File: src/rtl/idu_issue_sequencer.sv
// idu_issue_sequencer: issues {CMD, Operand_ID, DATA} words to the IDU array and
// turns INIT/CTS pseudo-ops into one-cycle pulses followed by a settle wait.
//
// Ports:
//   sys_clk, sys_resetb        clock (rising edge), async active-low reset
//   enable                     gates new accepts only
//   flush                      synchronous abort to IDLE
//   instr_valid/instr_ready    input handshake
//   instr_cmd/operand/data     instruction word
//   cmd_o/operand_o/data_o     registered IDU CMD, Operand_ID, DATA_i0
//   init_o, cts_o              one-cycle pulses to the IDU
//   busy                       high while not IDLE
//   issue_count                wrapping count of forwarded real opcodes
module idu_issue_sequencer #(
    parameter logic [3:0] OP_NOP    = 4'b0000,
    parameter logic [3:0] OP_INIT   = 4'b0001,
    parameter logic [3:0] OP_CTS    = 4'b0010,
    parameter int         INIT_WAIT = 17,
    parameter int         CTS_WAIT  = 17
) (
    input  logic        sys_clk,
    input  logic        sys_resetb,
    input  logic        enable,
    input  logic        flush,
    input  logic        instr_valid,
    output logic        instr_ready,
    input  logic [3:0]  instr_cmd,
    input  logic [7:0]  instr_operand,
    input  logic [47:0] instr_data,
    output logic [3:0]  cmd_o,
    output logic [7:0]  operand_o,
    output logic [47:0] data_o,
    output logic        init_o,
    output logic        cts_o,
    output logic        busy,
    output logic [15:0] issue_count
);
    typedef enum logic [1:0] {S_IDLE, S_ISSUE, S_WAIT} state_t;
    // The counter is loaded one below the wait length: the pulse cycle itself
    // is the first non-accepting cycle, and the counter==0 cycle is the last.
    localparam logic [4:0] INIT_LOAD = 5'(INIT_WAIT - 1);
    localparam logic [4:0] CTS_LOAD  = 5'(CTS_WAIT - 1);

    state_t      r_state, w_state_nxt;
    logic [4:0]  r_cnt, w_cnt_nxt;
    logic [3:0]  r_cmd, w_cmd_nxt;
    logic [7:0]  r_operand, w_operand_nxt;
    logic [47:0] r_data, w_data_nxt;
    logic        r_init, w_init_nxt;
    logic        r_cts, w_cts_nxt;
    logic [15:0] r_count, w_count_nxt;
    logic        w_accept, w_is_init, w_is_cts, w_is_real;

    assign instr_ready = enable & ~flush & (r_state != S_WAIT);
    assign w_accept    = instr_valid & instr_ready;
    assign w_is_init   = instr_cmd == OP_INIT;
    assign w_is_cts    = instr_cmd == OP_CTS;
    assign w_is_real   = w_accept & ~w_is_init & ~w_is_cts;

    always_ff @(posedge sys_clk or negedge sys_resetb) begin
        if (!sys_resetb) begin
            r_state   <= S_IDLE;
            r_cnt     <= '0;
            r_cmd     <= OP_NOP;
            r_operand <= '0;
            r_data    <= '0;
            r_init    <= 1'b0;
            r_cts     <= 1'b0;
            r_count   <= '0;
        end else begin
            r_state   <= w_state_nxt;
            r_cnt     <= w_cnt_nxt;
            r_cmd     <= w_cmd_nxt;
            r_operand <= w_operand_nxt;
            r_data    <= w_data_nxt;
            r_init    <= w_init_nxt;
            r_cts     <= w_cts_nxt;
            r_count   <= w_count_nxt;
        end
    end

    always_comb begin
        w_state_nxt = S_IDLE;
        w_cnt_nxt   = '0;
        if (flush) begin
            w_state_nxt = S_IDLE;
        end else if (w_accept) begin
            w_state_nxt = w_is_real ? S_ISSUE : S_WAIT;
            w_cnt_nxt   = w_is_init ? INIT_LOAD : w_is_cts ? CTS_LOAD : 5'd0;
        end else if (r_state == S_WAIT) begin
            w_state_nxt = (r_cnt == 5'd0) ? S_IDLE : S_WAIT;
            w_cnt_nxt   = (r_cnt == 5'd0) ? 5'd0 : r_cnt - 5'd1;
        end
    end

    // flush forces instr_ready low, so w_accept already covers the flush case.
    always_comb begin
        w_cmd_nxt     = w_is_real ? instr_cmd : OP_NOP;
        w_operand_nxt = w_is_real ? instr_operand : r_operand;
        w_data_nxt    = w_is_real ? instr_data : r_data;
        w_init_nxt    = w_accept & w_is_init;
        w_cts_nxt     = w_accept & w_is_cts;
        w_count_nxt   = r_count + {15'd0, w_is_real};
    end

    assign cmd_o       = r_cmd;
    assign operand_o   = r_operand;
    assign data_o      = r_data;
    assign init_o      = r_init;
    assign cts_o       = r_cts;
    assign busy        = r_state != S_IDLE;
    assign issue_count = r_count;
endmodule

File: config.mk
export PLATFORM = asap7
export DESIGN_NAME = idu_issue_sequencer
export DESIGN_NICKNAME = d
export VERILOG_FILES = /design/src/rtl/idu_issue_sequencer.sv
export SDC_FILE = /design/constraint.sdc
export NUM_CORES = 1
export LEC_CHECK = 0
export BUFFER_PORTS_ARGS = -buffer_cell BUFx2_ASAP7_75t_R
export CELL_PAD_IN_SITES_DETAIL_PLACEMENT = 0
export CELL_PAD_IN_SITES_GLOBAL_PLACEMENT = 1
export CORE_MARGIN = 0.75
export CORE_UTILIZATION = 40
export CORNER = BC
export DETAILED_ROUTE_END_ITERATION = 16
export PLACE_DENSITY = 0.85
export SLEW_MARGIN = 20
export SYNTH_ARGS = -nofsm -noshare
export SYNTH_HDL_FRONTEND = slang
export SYNTH_SLANG_ARGS = --single-unit
File: constraint.sdc
# times in ps, capacitances in fF
create_clock -name sys_clk -period 320 [get_ports sys_clk]
set_input_delay 32 -clock sys_clk [delete_from_list [all_inputs] [get_ports sys_clk]]
set_output_delay 32 -clock sys_clk [all_outputs]
set_load 10 [all_outputs]
==> results of run 1 <==
## area by class of cell
type                    instances  share of cell area
repair buffers                156               0.159
clock buffers                  12              0.0178
inverters                      87              0.0525
multi-input cells             178               0.239
clock inverters                 3             0.00341
tie cells                      85              0.0511
flip-flops and latches         85               0.443
well taps                      86              0.0345
## cell usage after synthesis
library cell	instances
XOR2x2	1
OR4x1	8
NOR2x1	3
OR2x2	6
XNOR2x1	5
BUFx6f	1
AND4x1	3
BUFx2	13
INVx2	1
OAI21x1	1
NAND2x1	3
OA21x2	6
OR5x1	3
AND5x1	1
AO211x2	1
AND3x1	3
AO21x1	55
TIEHIx1	1
AND2x2	61
INVx1	86
AND2x4	1
OR3x1	6
DFFASRHQNx1	85
AOI21x1	2
XNOR2x2	9
## per-layer routing
| metal | vias to the layer above | GRT usage | part of all wire |
|---|---|---|---|
| M7 | - | 0 | 0 |
| M4 | 79 | 0.0307 | 0.12 |
| M2 | 2143 | 0.191 | 0.40 |
| M5 | 0 | 0.0355 | 0.047 |
| M3 | 300 | 0.139 | 0.43 |
| M1 | 1486 | - | - |
| M6 | 0 | 0 | 0 |
## timing repair
action	in CTS	in global routing
setup endpoints to repair	0	0
hold buffers	9	0
endpoints found under the hold margin	9	0
## power by group
group	switching [mW]	internal, mW	total (mW)
sequential	0.0345	0.406	0.441
combinational	0.382	0.162	0.545
clock	0.133	0.102	0.235
## worst reg2reg max path, stage by stage, from the launching register on
cell	delay, ps
DFFASRHQNx1	49
INVx1	13
AO211x2	21
OR3x1	26
INVx2	31
BUFx6f	36
AND2x2	31
AO21x1	11
## state kept, by name, indices dropped and copies added (netlist names)
register     cells
data_o          48
issue_count     16
operand_o        8
r_cnt            5
cmd_o            4
r_state          2
cts_o            1
init_o           1
## cell families after synthesis
family / count (synthesis) / synth area share
buf+inv: 101 / 0.0900
other cells: 1 / 0.000801
flops: 85 / 0.590
xor+xnor: 15 / 0.0454
compound gates: 65 / 0.110
simple gates: 98 / 0.163
## worst max-delay path by stage
| stage | from | endpoint | slack, ps | cells after the start |
|---|---|---|---|---|
| after floorplan | r_state[1] | issue_count[8] | 128 | 6 |
| after global placement | instr_cmd[1] | data_o[26] | 94 | 8 |
| after detailed placement | instr_cmd[1] | data_o[26] | 92 | 8 |
| after CTS | r_state[1] | data_o[29] | 95 | 7 |
| after global routing | r_state[1] | data_o[26] | 82 | 7 |
| final | r_state[1] | data_o[31] | 90 | 7 |
## metrics by stage
stage / cells / utilization
after floorplan: 449 / -
after CTS: 692 / 0.537
after detailed placement: 668 / 0.521
final: 692 / 0.537
after global routing: 692 / 0.537
after global placement: 668 / 0.521
==> results by group, run 1 <==
Worst setup path
  • Crit-path max FO: 38
  • WP data required: 354 ps
  • Cell count of the worst reg-to-reg path: 7
  • Worst-path cell chain: INVx1 -> AO211x2 -> OR3x1 -> INVx2 -> BUFx6f -> AND2x2 -> AO21x1
  • Buf/Inv on CP: 3
  • Crit path max-delay family: buffers and inverters
  • WS Path Type: flip-flop to flip-flop
  • R2r endpoint: data_o[31]
  • CP startpoint kind: flip-flop
  • Arrival @ worst endpoint: 265 ps
  • CP Capture Type: flip-flop
  • Reg-to-reg slack, setup: 90 ps
  • Worst path slowest cell: DFFASRHQNx1
  • Worst r2r src: r_state[1]
  • Max incr delay on CP: ~50 ps

Timing
  • Clock Skew: 3.48 ps
  • Worst Slack Setup Final: roughly 90 ps
  • Final Critical Period: 230 ps
  • Worst-margin pin slew: 142 ps
  • Hold Vio Cnt, Final: 0
  • FMAX: 4340 MHz
  • Normalized max-slew margin: 0.556
  • Max Transition Viols Final: 0
  • Setup violations, final: 0
  • Hold_ws: between 6 and 7 ps
  • Setup TNS: 0 ps
  • RSZ-0062 raised after global routing: no
  • Period utilization: 0.720

Job
  • Max Cap Violations: 0

Synthesis
  • Synth top area share: 0.590
  • Synth area leaders: DFFASRHQNx1 (59%), AND2x2 (9.8%), AO21x1 (8.8%)
  • Largest area contributor in the netlist: DFFASRHQNx1
  • Post-Synthesis Cells: 365
  • Synth warn: 1
  • Seq/Total Area, Yosys: 0.590
  • Cell Area, Synth: 54.6 um^2
  • Post-synth cell types: 25
  • Post-Syn Area per Cell: 0.150 um^2
  • Register bit count reported by yosys: 85

CTS
  • Clk slew on worst S/H paths: 19 ps
  • CTS Sinks: 85
  • Post-CTS resize count: 0
  • Post-CTS Setup Bufs: 0
  • H-tree depth: 3
  • CTS Root Cell: BUFx4
  • CTS Buffer Depth: 2
  • CTS buffer count: 9
  • Worst skew pair latency: 48 ps
  • TritonCTS clock tree: done

Floorplanning
  • Core area: 135 um^2
  • Num rows: 43
  • Boundary pin count: between 100 and 150
  • Die height: 13.2 um
  • Die X: roughly 13 um
  • Initial core utilization: 0.403
  • Die area: 174 um^2

Cells and area
  • Syn-to-layout area delta: 33.3%
  • Commonest non-fill, non-tap cells in the layout: BUFx2 (155), INVx1 (86), DFFASRHQNx1 (85), TIEHIx1 (85), AND2x2 (61)
  • Fin nets: 667
  • Multi-input logic area: 17.4 um^2
  • Cell area after layout: 72.7 um^2
  • Number of fill cells: about 720
  • Register cell area after layout: 32.2 um^2
  • Share of post-route cells with drive strength above 1: 0.424
  • Leading cell type in the layout, fill and taps excluded: BUFx2
  • Antenna Diode Count: 0

Drt
  • Antenna Violating Nets Remaining: 0
  • Final wirelength: 1.09 mm
  • Post-DR vias/cell: 5.79
  • Vias: 4,008
  • Wire length on M2: roughly 430 um
  • First DRT Iteration DRCs: 52
  • M3 wire len: 470 um
  • DRT Pass-1 Iters: 3
  • # DRC: 0
  • M4 routed WL: 136 um
  • Routed WL per cell: 1.57 um

Min path
  • Worst Hold End: data_o[32]
  • Critical hold path startpoint: instr_data[32]
  • Depth of the worst hold-timing path: 3
  • Hold crit path type: input port to flip-flop

Pwr
  • Power per cell area: 16,800 nW/um^2
  • Design Power: 1.22 mW
  • VDD IR max: 0.00452 V
  • P_leak: 33.2 nW

Global route
  • Largest net degree at the start of global routing: 57
  • Global Route Usage Sum: 0.0793
  • Vias in the first global route: ~3,900
  • Global route overflow: 0
  • Global-route wire length before repair: around 1.8 mm

Placed design
  • PortBufs: 144
  • Routability Congestion: 0.535
  • HPWL Detailed: 815 um
  • DP Area: slightly above 70 um^2
  • Place WS: 92.4 ps

Outcome
  • Status: finished clean
Power figures use the tool's default switching activity.
==> run 2, diff against run 1 <==
clock period = 220 ps   (was 320 ps; I/O delays follow)
==> run 2 against run 1 <==
  * Clock power up 52%
  * Fmax increased by 7.5%
  * Critical path depth is the same
  * Routed wire length up 4.8%
  * Combinational power up 50%
  * Register-to-register slack lost 84 ps
  * Setup slack lost 84 ps
  * Sequential share of layout area down 2.9 points
  * Core utilization up 3.7 points
  * Clock skew is 0.19 ps higher
==> results by group, run 2 (synthesized netlist as in run 1, its figures left out) <==
Min path
  • Hold crit path type: input port to flip-flop (unchanged)

Cells and area
  • Fin nets: 735 (was 667)
  • Antenna Diode Count: 0 (unchanged)
  • Commonest non-fill, non-tap cells in the layout: BUFx2 (218), INVx1 (86), DFFASRHQNx1 (85), TIEHIx1 (85), AND2x2 (61) (was BUFx2 (155), INVx1 (86), DFFASRHQNx1 (85), TIEHIx1 (85), AND2x2 (61))
  • Number of fill cells: 687 (was 721)
  • Leading cell type in the layout, fill and taps excluded: BUFx2 (unchanged)
  • Syn-to-layout area delta: 42.6% (was 33.3%)
  • Share of post-route cells with drive strength above 1: 0.481 (was 0.424)
  • Max FFs per register: 48 (unchanged)

Timing
  • Final Critical Period: 214 ps (was 230 ps)
  • Period utilization: 0.973 (was 0.720)
  • Worst-margin pin slew: 121 ps (was 142 ps)
  • FMAX: 4670 MHz (was 4340 MHz)
  • Max Transition Viols Final: 0 (unchanged)
  • Normalized max-slew margin: 0.621 (was 0.556)
  • Hold_ws: 3.56 ps (was 6.16 ps)
  • Clock Skew: 3.67 ps (was 3.48 ps)
  • RSZ-0062 raised after global routing: no (unchanged)
  • Hold Vio Cnt, Final: 0 (unchanged)
  • Setup TNS: 0 ps (unchanged)
  • Setup violations, final: 0 (unchanged)

Worst setup path
  • CP Capture Type: flip-flop (unchanged)
  • CP startpoint kind: flip-flop (unchanged)
  • Worst-path cell chain: INVx1 -> AO211x2 -> OR3x1 -> INVx2 -> BUFx6f -> AND2x2 -> AO21x1 (unchanged)
  • WS Path Type: flip-flop to flip-flop (unchanged)
  • Arrival @ worst endpoint: 247 ps (was 265 ps)
  • WP data required: 253 ps (was 354 ps)
  • Worst path slowest cell: DFFASRHQNx1 (unchanged)
  • Crit-path max FO: 38 (unchanged)
  • Max incr delay on CP: 49 ps (about the same)

Floorplanning
  • Die X: 13.2 um (unchanged)
  • Die height: 13.2 um (unchanged)
  • Initial core utilization: 0.403 (unchanged)
  • Num rows: 43 (unchanged)
  • Core area: 135 um^2 (unchanged)
  • Die area: 174 um^2 (unchanged)
  • Boundary pin count: 145 (unchanged)

Drt
  • Antenna Violating Nets Remaining: 0 (unchanged)
  • DRT Pass-1 Iters: 3 (unchanged)
  • Post-DR vias/cell: 5.61 (was 5.79)
  • Wire length on M2: 445 um (was 431 um)
  • First DRT Iteration DRCs: 82 (was 52)
  • Routed WL per cell: 1.50 um (was 1.57 um)
  • Vias: 4,255 (was 4,008)
  • Final wirelength: 1.14 mm (was 1.09 mm)
  • # DRC: 0 (unchanged)
  • M4 routed WL: 135 um (was 136 um)
  • M3 wire len: 520 um (was 470 um)

Outcome
  • Status: finished clean (unchanged)

Pwr
  • P_leak: 36.5 nW (was 33.2 nW)
  • Power per cell area: 23,300 nW/um^2 (was 16,800 nW/um^2)
  • VDD IR max: 0.00721 V (was 0.00452 V)

Global route
  • Largest net degree at the start of global routing: 57 (unchanged)
  • Vias in the first global route: 4,160 (was 3,882)
  • Global-route wire length before repair: 1.91 mm (was 1.79 mm)
  • Global route overflow: 0 (unchanged)
  • Global Route Usage Sum: 0.0833 (was 0.0793)

Job
  • Max Cap Violations: 0 (unchanged)

CTS
  • Worst skew pair latency: 47 ps (was 48 ps)
  • H-tree depth: 3 (unchanged)
  • TritonCTS clock tree: done (unchanged)
  • CTS buffer count: 9 (unchanged)
  • Post-CTS resize count: 0 (unchanged)
  • CTS Sinks: 85 (unchanged)
  • CTS Root Cell: BUFx4 (unchanged)
  • CTS Buffer Depth: 2 (unchanged)
  • Clk slew on worst S/H paths: 20 ps (was 19 ps)

Placed design
  • Routability Congestion: 0.546 (was 0.535)
  • HPWL Detailed: 810 um (was 815 um)
  • PortBufs: 144 (unchanged)
run 2: timing repair:
action	in CTS	in global routing
hold endpoints to repair	69	1
setup buffers	0	0
hold buffers	73	1
run 2: per-stage QoR:
step	power, mW	utilization	cells	setup WS, ps	cell area, um^2
final	1.82	0.575	759	5.90	77.8
after global routing	1.87	0.575	759	1.10	77.8
after CTS	1.82	0.574	758	8.39	77.7
after detailed placement	1.44	0.523	671	12.7	70.8
after global placement	1.44	0.523	671	14.4	70.8
after floorplan	1.26	-	449	27.8	58.2
run 2: metal layers:
metal | GRT usage | vias to the layer above | part of all wire
M7 | 0 | - | 0
M6 | 0 | 0 | 0
M5 | 0.0234 | 0 | 0.036
M4 | 0.0400 | 78 | 0.12
M3 | 0.157 | 290 | 0.46
M2 | 0.192 | 2267 | 0.39
M1 | - | 1620 | -
run 2: area by class of cell:
cell class                 instances  area (um^2)  share of cell area
tie                               85         3.72              0.0478
clock buffer                      11         1.39              0.0178
tap                               86         2.51              0.0322
multi-input combinational        178         17.4               0.224
timing repair buffer             224         16.5               0.212
sequential                        85         32.2               0.414
clock inverter                     3        0.233             0.00300
inverter                          87         3.82              0.0491
run 2: final timing paths:
kind | cells after the start | startpoint | slack, ps | to
max | 7 | r_state[1] | 6 | operand_o[7]
min | 3 | instr_cmd[0] | 4 | cmd_o[0]
max reg2reg | 7 | r_state[1] | 6 | operand_o[7]
min reg2reg | 2 | issue_count[8] | 45 | issue_count[8]
max in group asynchronous | 4 | sys_resetb | 164 | data_o[3]
min in group asynchronous | 4 | sys_resetb | 7 | data_o[2]
run 2: report_power, final:
group          internal, mW  total [mW]  switching (mW)
Sequential            0.591       0.640          0.0493
Clock                 0.167       0.357           0.190
Combinational         0.256       0.820           0.564
run 2: worst max-delay path: cells and delay by family, from the launching register on:
kind | cells | cell delay [ps]
buffers and inverters | 3 | 51
AND/OR/NAND/NOR | 2 | 50
flip-flops | 1 | 49
AO/OA/AOI/OAI | 2 | 33
==> run 3, diff against run 2 <==
ABC_CLOCK_PERIOD_IN_PS = 220   (was not set)
BUFFER_PORTS_ARGS = -buffer_cell BUFx4_ASAP7_75t_R   (was -buffer_cell BUFx2_ASAP7_75t_R)
==> run 3 against run 2 <==
  * The run now ends with hold timing unresolved
  * Routed wire length increased by 2.0%
  * Non-clock buffer count down 33
  * First-iteration DRC count grew 9.8%
  * Sequential share of layout area shrank 1.2 points
  * Fmax is 3.5% higher
  * Clock power rose by 13%
  * Critical path depth is 1 lower
  * Die area unchanged
  * Clock skew shrank 0.84 ps
  * Via count shrank 2.3%
==> results by group, run 3 (synthesized netlist as in run 1, its figures left out) <==
Outcome
  • Status: finished, violations left (was finished clean)
  • Violated checks: hold timing

Timing
  • Clock Skew: 2.83 ps (was 3.67 ps)
  • Hold Vio Cnt, Final: 2 (was 0)
  • Period utilization: 0.940 (was 0.973)
  • Worst Slack Setup Final: 13.1 ps (was 5.90 ps)
  • Worst-margin pin slew: 190 ps (was 121 ps)
  • Hold_ws: -6.90 ps (was 3.56 ps)
  • RSZ-0062 raised after global routing: no (unchanged)
  • Setup violations, final: 0 (unchanged)
  • FMAX: 4830 MHz (was 4670 MHz)
  • Normalized max-slew margin: 0.407 (was 0.621)
  • Final Critical Period: 207 ps (was 214 ps)
  • Max Transition Viols Final: 0 (unchanged)
  • Setup TNS: 0 ps (unchanged)

Cells and area
  • Register cell area after layout: 32.2 um^2 (unchanged)
  • Leading cell type in the layout, fill and taps excluded: BUFx4 (was BUFx2)
  • Max FFs per register: 48 (unchanged)
  • Commonest non-fill, non-tap cells in the layout: BUFx4 (153), INVx1 (86), DFFASRHQNx1 (85), TIEHIx1 (85), AND2x2 (61) (was BUFx2 (218), INVx1 (86), DFFASRHQNx1 (85), TIEHIx1 (85), AND2x2 (61))
  • Multi-input logic area: 17.4 um^2 (unchanged)
  • Syn-to-layout area delta: 46.7% (was 42.6%)
  • Share of post-route cells with drive strength above 1: 0.456 (was 0.481)
  • Antenna Diode Count: 0 (unchanged)
  • Final cell count without fillers: 728 (was 759)
  • Number of fill cells: 707 (was 687)
  • Fin nets: 702 (was 735)

CTS
  • Post-CTS Setup Bufs: 0 (unchanged)
  • Worst skew pair latency: 47 ps (about the same)
  • CTS Buffer Depth: 2 (unchanged)
  • TritonCTS clock tree: done (unchanged)
  • CTS buffer count: 9 (unchanged)
  • Clk slew on worst S/H paths: 19 ps (was 20 ps)
  • CTS Sinks: 85 (unchanged)
  • CTS Root Cell: BUFx4 (unchanged)
  • H-tree depth: 3 (unchanged)

Global route
  • Largest net degree at the start of global routing: 86 (was 57)
  • Global Route Usage Sum: 0.0831 (was 0.0833)
  • Vias in the first global route: 3,844 (was 4,160)
  • Global route overflow: 0 (unchanged)
  • Global-route wire length before repair: 1.85 mm (was 1.91 mm)

Floorplanning
  • Initial core utilization: 0.403 (unchanged)
  • Die area: 174 um^2 (unchanged)
  • Num rows: 43 (unchanged)
  • Die height: 13.2 um (unchanged)
  • Core area: 135 um^2 (unchanged)
  • Die X: 13.2 um (unchanged)
  • Boundary pin count: 145 (unchanged)

Pwr
  • Pint: 1.13 mW (was 1.01 mW)
  • Design Power: 1.94 mW (was 1.82 mW)
  • Net Sw Frac: 0.416 (was 0.442)
  • P_leak: 40.1 nW (was 36.5 nW)
  • Power per cell area: 24,200 nW/um^2 (was 23,300 nW/um^2)
  • Comb power frac: 0.460 (was 0.451)
  • Total net switching power: 0.807 mW (was 0.803 mW)
  • Sequential power share: 0.331 (was 0.352)
  • Clock share of power: 0.209 (was 0.196)
  • VDD IR max: 0.00660 V (was 0.00721 V)

Worst setup path
  • Worst path slowest cell: DFFASRHQNx1 (unchanged)
  • Buf/Inv on CP: 2 (was 3)
  • WS Path Type: flip-flop to flip-flop (unchanged)
  • CP startpoint kind: flip-flop (unchanged)
  • CP Capture Type: flip-flop (unchanged)
  • Max incr delay on CP: 49 ps (about the same)
  • WP data required: 254 ps (was 253 ps)
  • Reg-to-reg slack, setup: 13 ps (was 6 ps)
  • Cell count of the worst reg-to-reg path: 6 (was 7)
  • Worst r2r src: r_state[1] (unchanged)
  • Worst-path cell chain: INVx1 -> AO211x2 -> OR3x1 -> INVx2 -> AND5x1 -> XNOR2x2 (was INVx1 -> AO211x2 -> OR3x1 -> INVx2 -> BUFx6f -> AND2x2 -> AO21x1)
  • Arrival @ worst endpoint: 241 ps (was 247 ps)
  • Crit path max-delay family: simple AND/OR/NAND/NOR gates (was buffers and inverters)
  • R2r endpoint: issue_count[4] (was operand_o[7])
  • Crit-path max FO: 13 (was 38)

Drt
  • M4 routed WL: 141 um (was 135 um)
  • Routed WL per cell: 1.60 um (was 1.50 um)
  • Antenna Violating Nets Remaining: 0 (unchanged)
  • # DRC: 0 (unchanged)
  • First DRT Iteration DRCs: 90 (was 82)
  • Wire length on M2: 463 um (was 445 um)
  • Final wirelength: 1.16 mm (was 1.14 mm)
  • Vias: 4,158 (was 4,255)
  • M3 wire len: 503 um (was 520 um)
  • DRT Pass-1 Iters: 3 (unchanged)
  • Post-DR vias/cell: 5.71 (was 5.61)

Placed design
  • HPWL Detailed: 838 um (was 810 um)
  • PortBufs: 144 (unchanged)
  • Place WS: 16.6 ps (was 12.7 ps)
  • DP Cell Count: 670 (was 671)
  • Routability Congestion: 0.558 (was 0.546)

Min path
  • Hold crit path type: input port to async pin (was input port to flip-flop)

Job
  • Max Cap Violations: 0 (unchanged)
[run 3: changes by cell type in the layout (fill, tap and decap cells not counted)]
cell,delta
BUFx3,-3
INVx4,-1
BUFx4,+144
BUFx8,+2
BUFx6f,+2
BUFx2,-175
[run 3: how the worst max path moves through the flow]
stage,to,from,depth (start not counted),slack [ps]
floorplan,issue_count[8],r_state[1],6,28
global placement,issue_count[4],r_state[1],6,19
detailed placement,issue_count[4],r_state[1],6,17
CTS,issue_count[4],r_state[1],6,13
global route,issue_count[4],r_state[1],6,7
finish,issue_count[4],r_state[1],6,13
[run 3: routing by layer]
| metal | vias up | GRT usage | share of wire |
|---|---|---|---|
| M1 | 1555 | - | - |
| M3 | 272 | 0.142 | 0.43 |
| M7 | - | 0 | 0 |
| M5 | 0 | 0.0334 | 0.048 |
| M6 | 0 | 0 | 0 |
| M2 | 2254 | 0.205 | 0.40 |
| M4 | 77 | 0.0345 | 0.12 |
[run 3: layout make-up]
cell class	count	area share
sequential	85	0.403
timing repair buffer	191	0.230
multi-input combinational	178	0.217
inverter	87	0.0477
tie	85	0.0464
tap	86	0.0313
clock buffer	14	0.0226
clock inverter	2	0.00182
[run 3: timing repair]
action | 4_1_cts | 5_1_grt
hold buffers | 12 | 30
hold endpoints to repair | 7 | 30
resized for setup | 0 | 0
[run 3: stage by stage]
stage	utilization	area, um^2
3_5_place_dp	0.554	75.0
3_3_place_gp	0.554	75.0
2_1_floorplan	-	58.2
6_report	0.591	80.0
4_1_cts	0.575	77.9
5_1_grt	0.591	80.0
[run 3: power groups by stage]
| stage | Clock (mW) | Sequential [mW] | Combinational [mW] |
|---|---|---|---|
| 2_1_floorplan | 0 | 0.647 | 0.613 |
| 3_3_place_gp | 0 | 0.653 | 0.873 |
| 3_5_place_dp | 0 | 0.654 | 0.876 |
| 4_1_cts | 0.410 | 0.642 | 0.882 |
| 5_1_grt | 0.431 | 0.647 | 0.917 |
| 6_report | 0.405 | 0.642 | 0.893 |
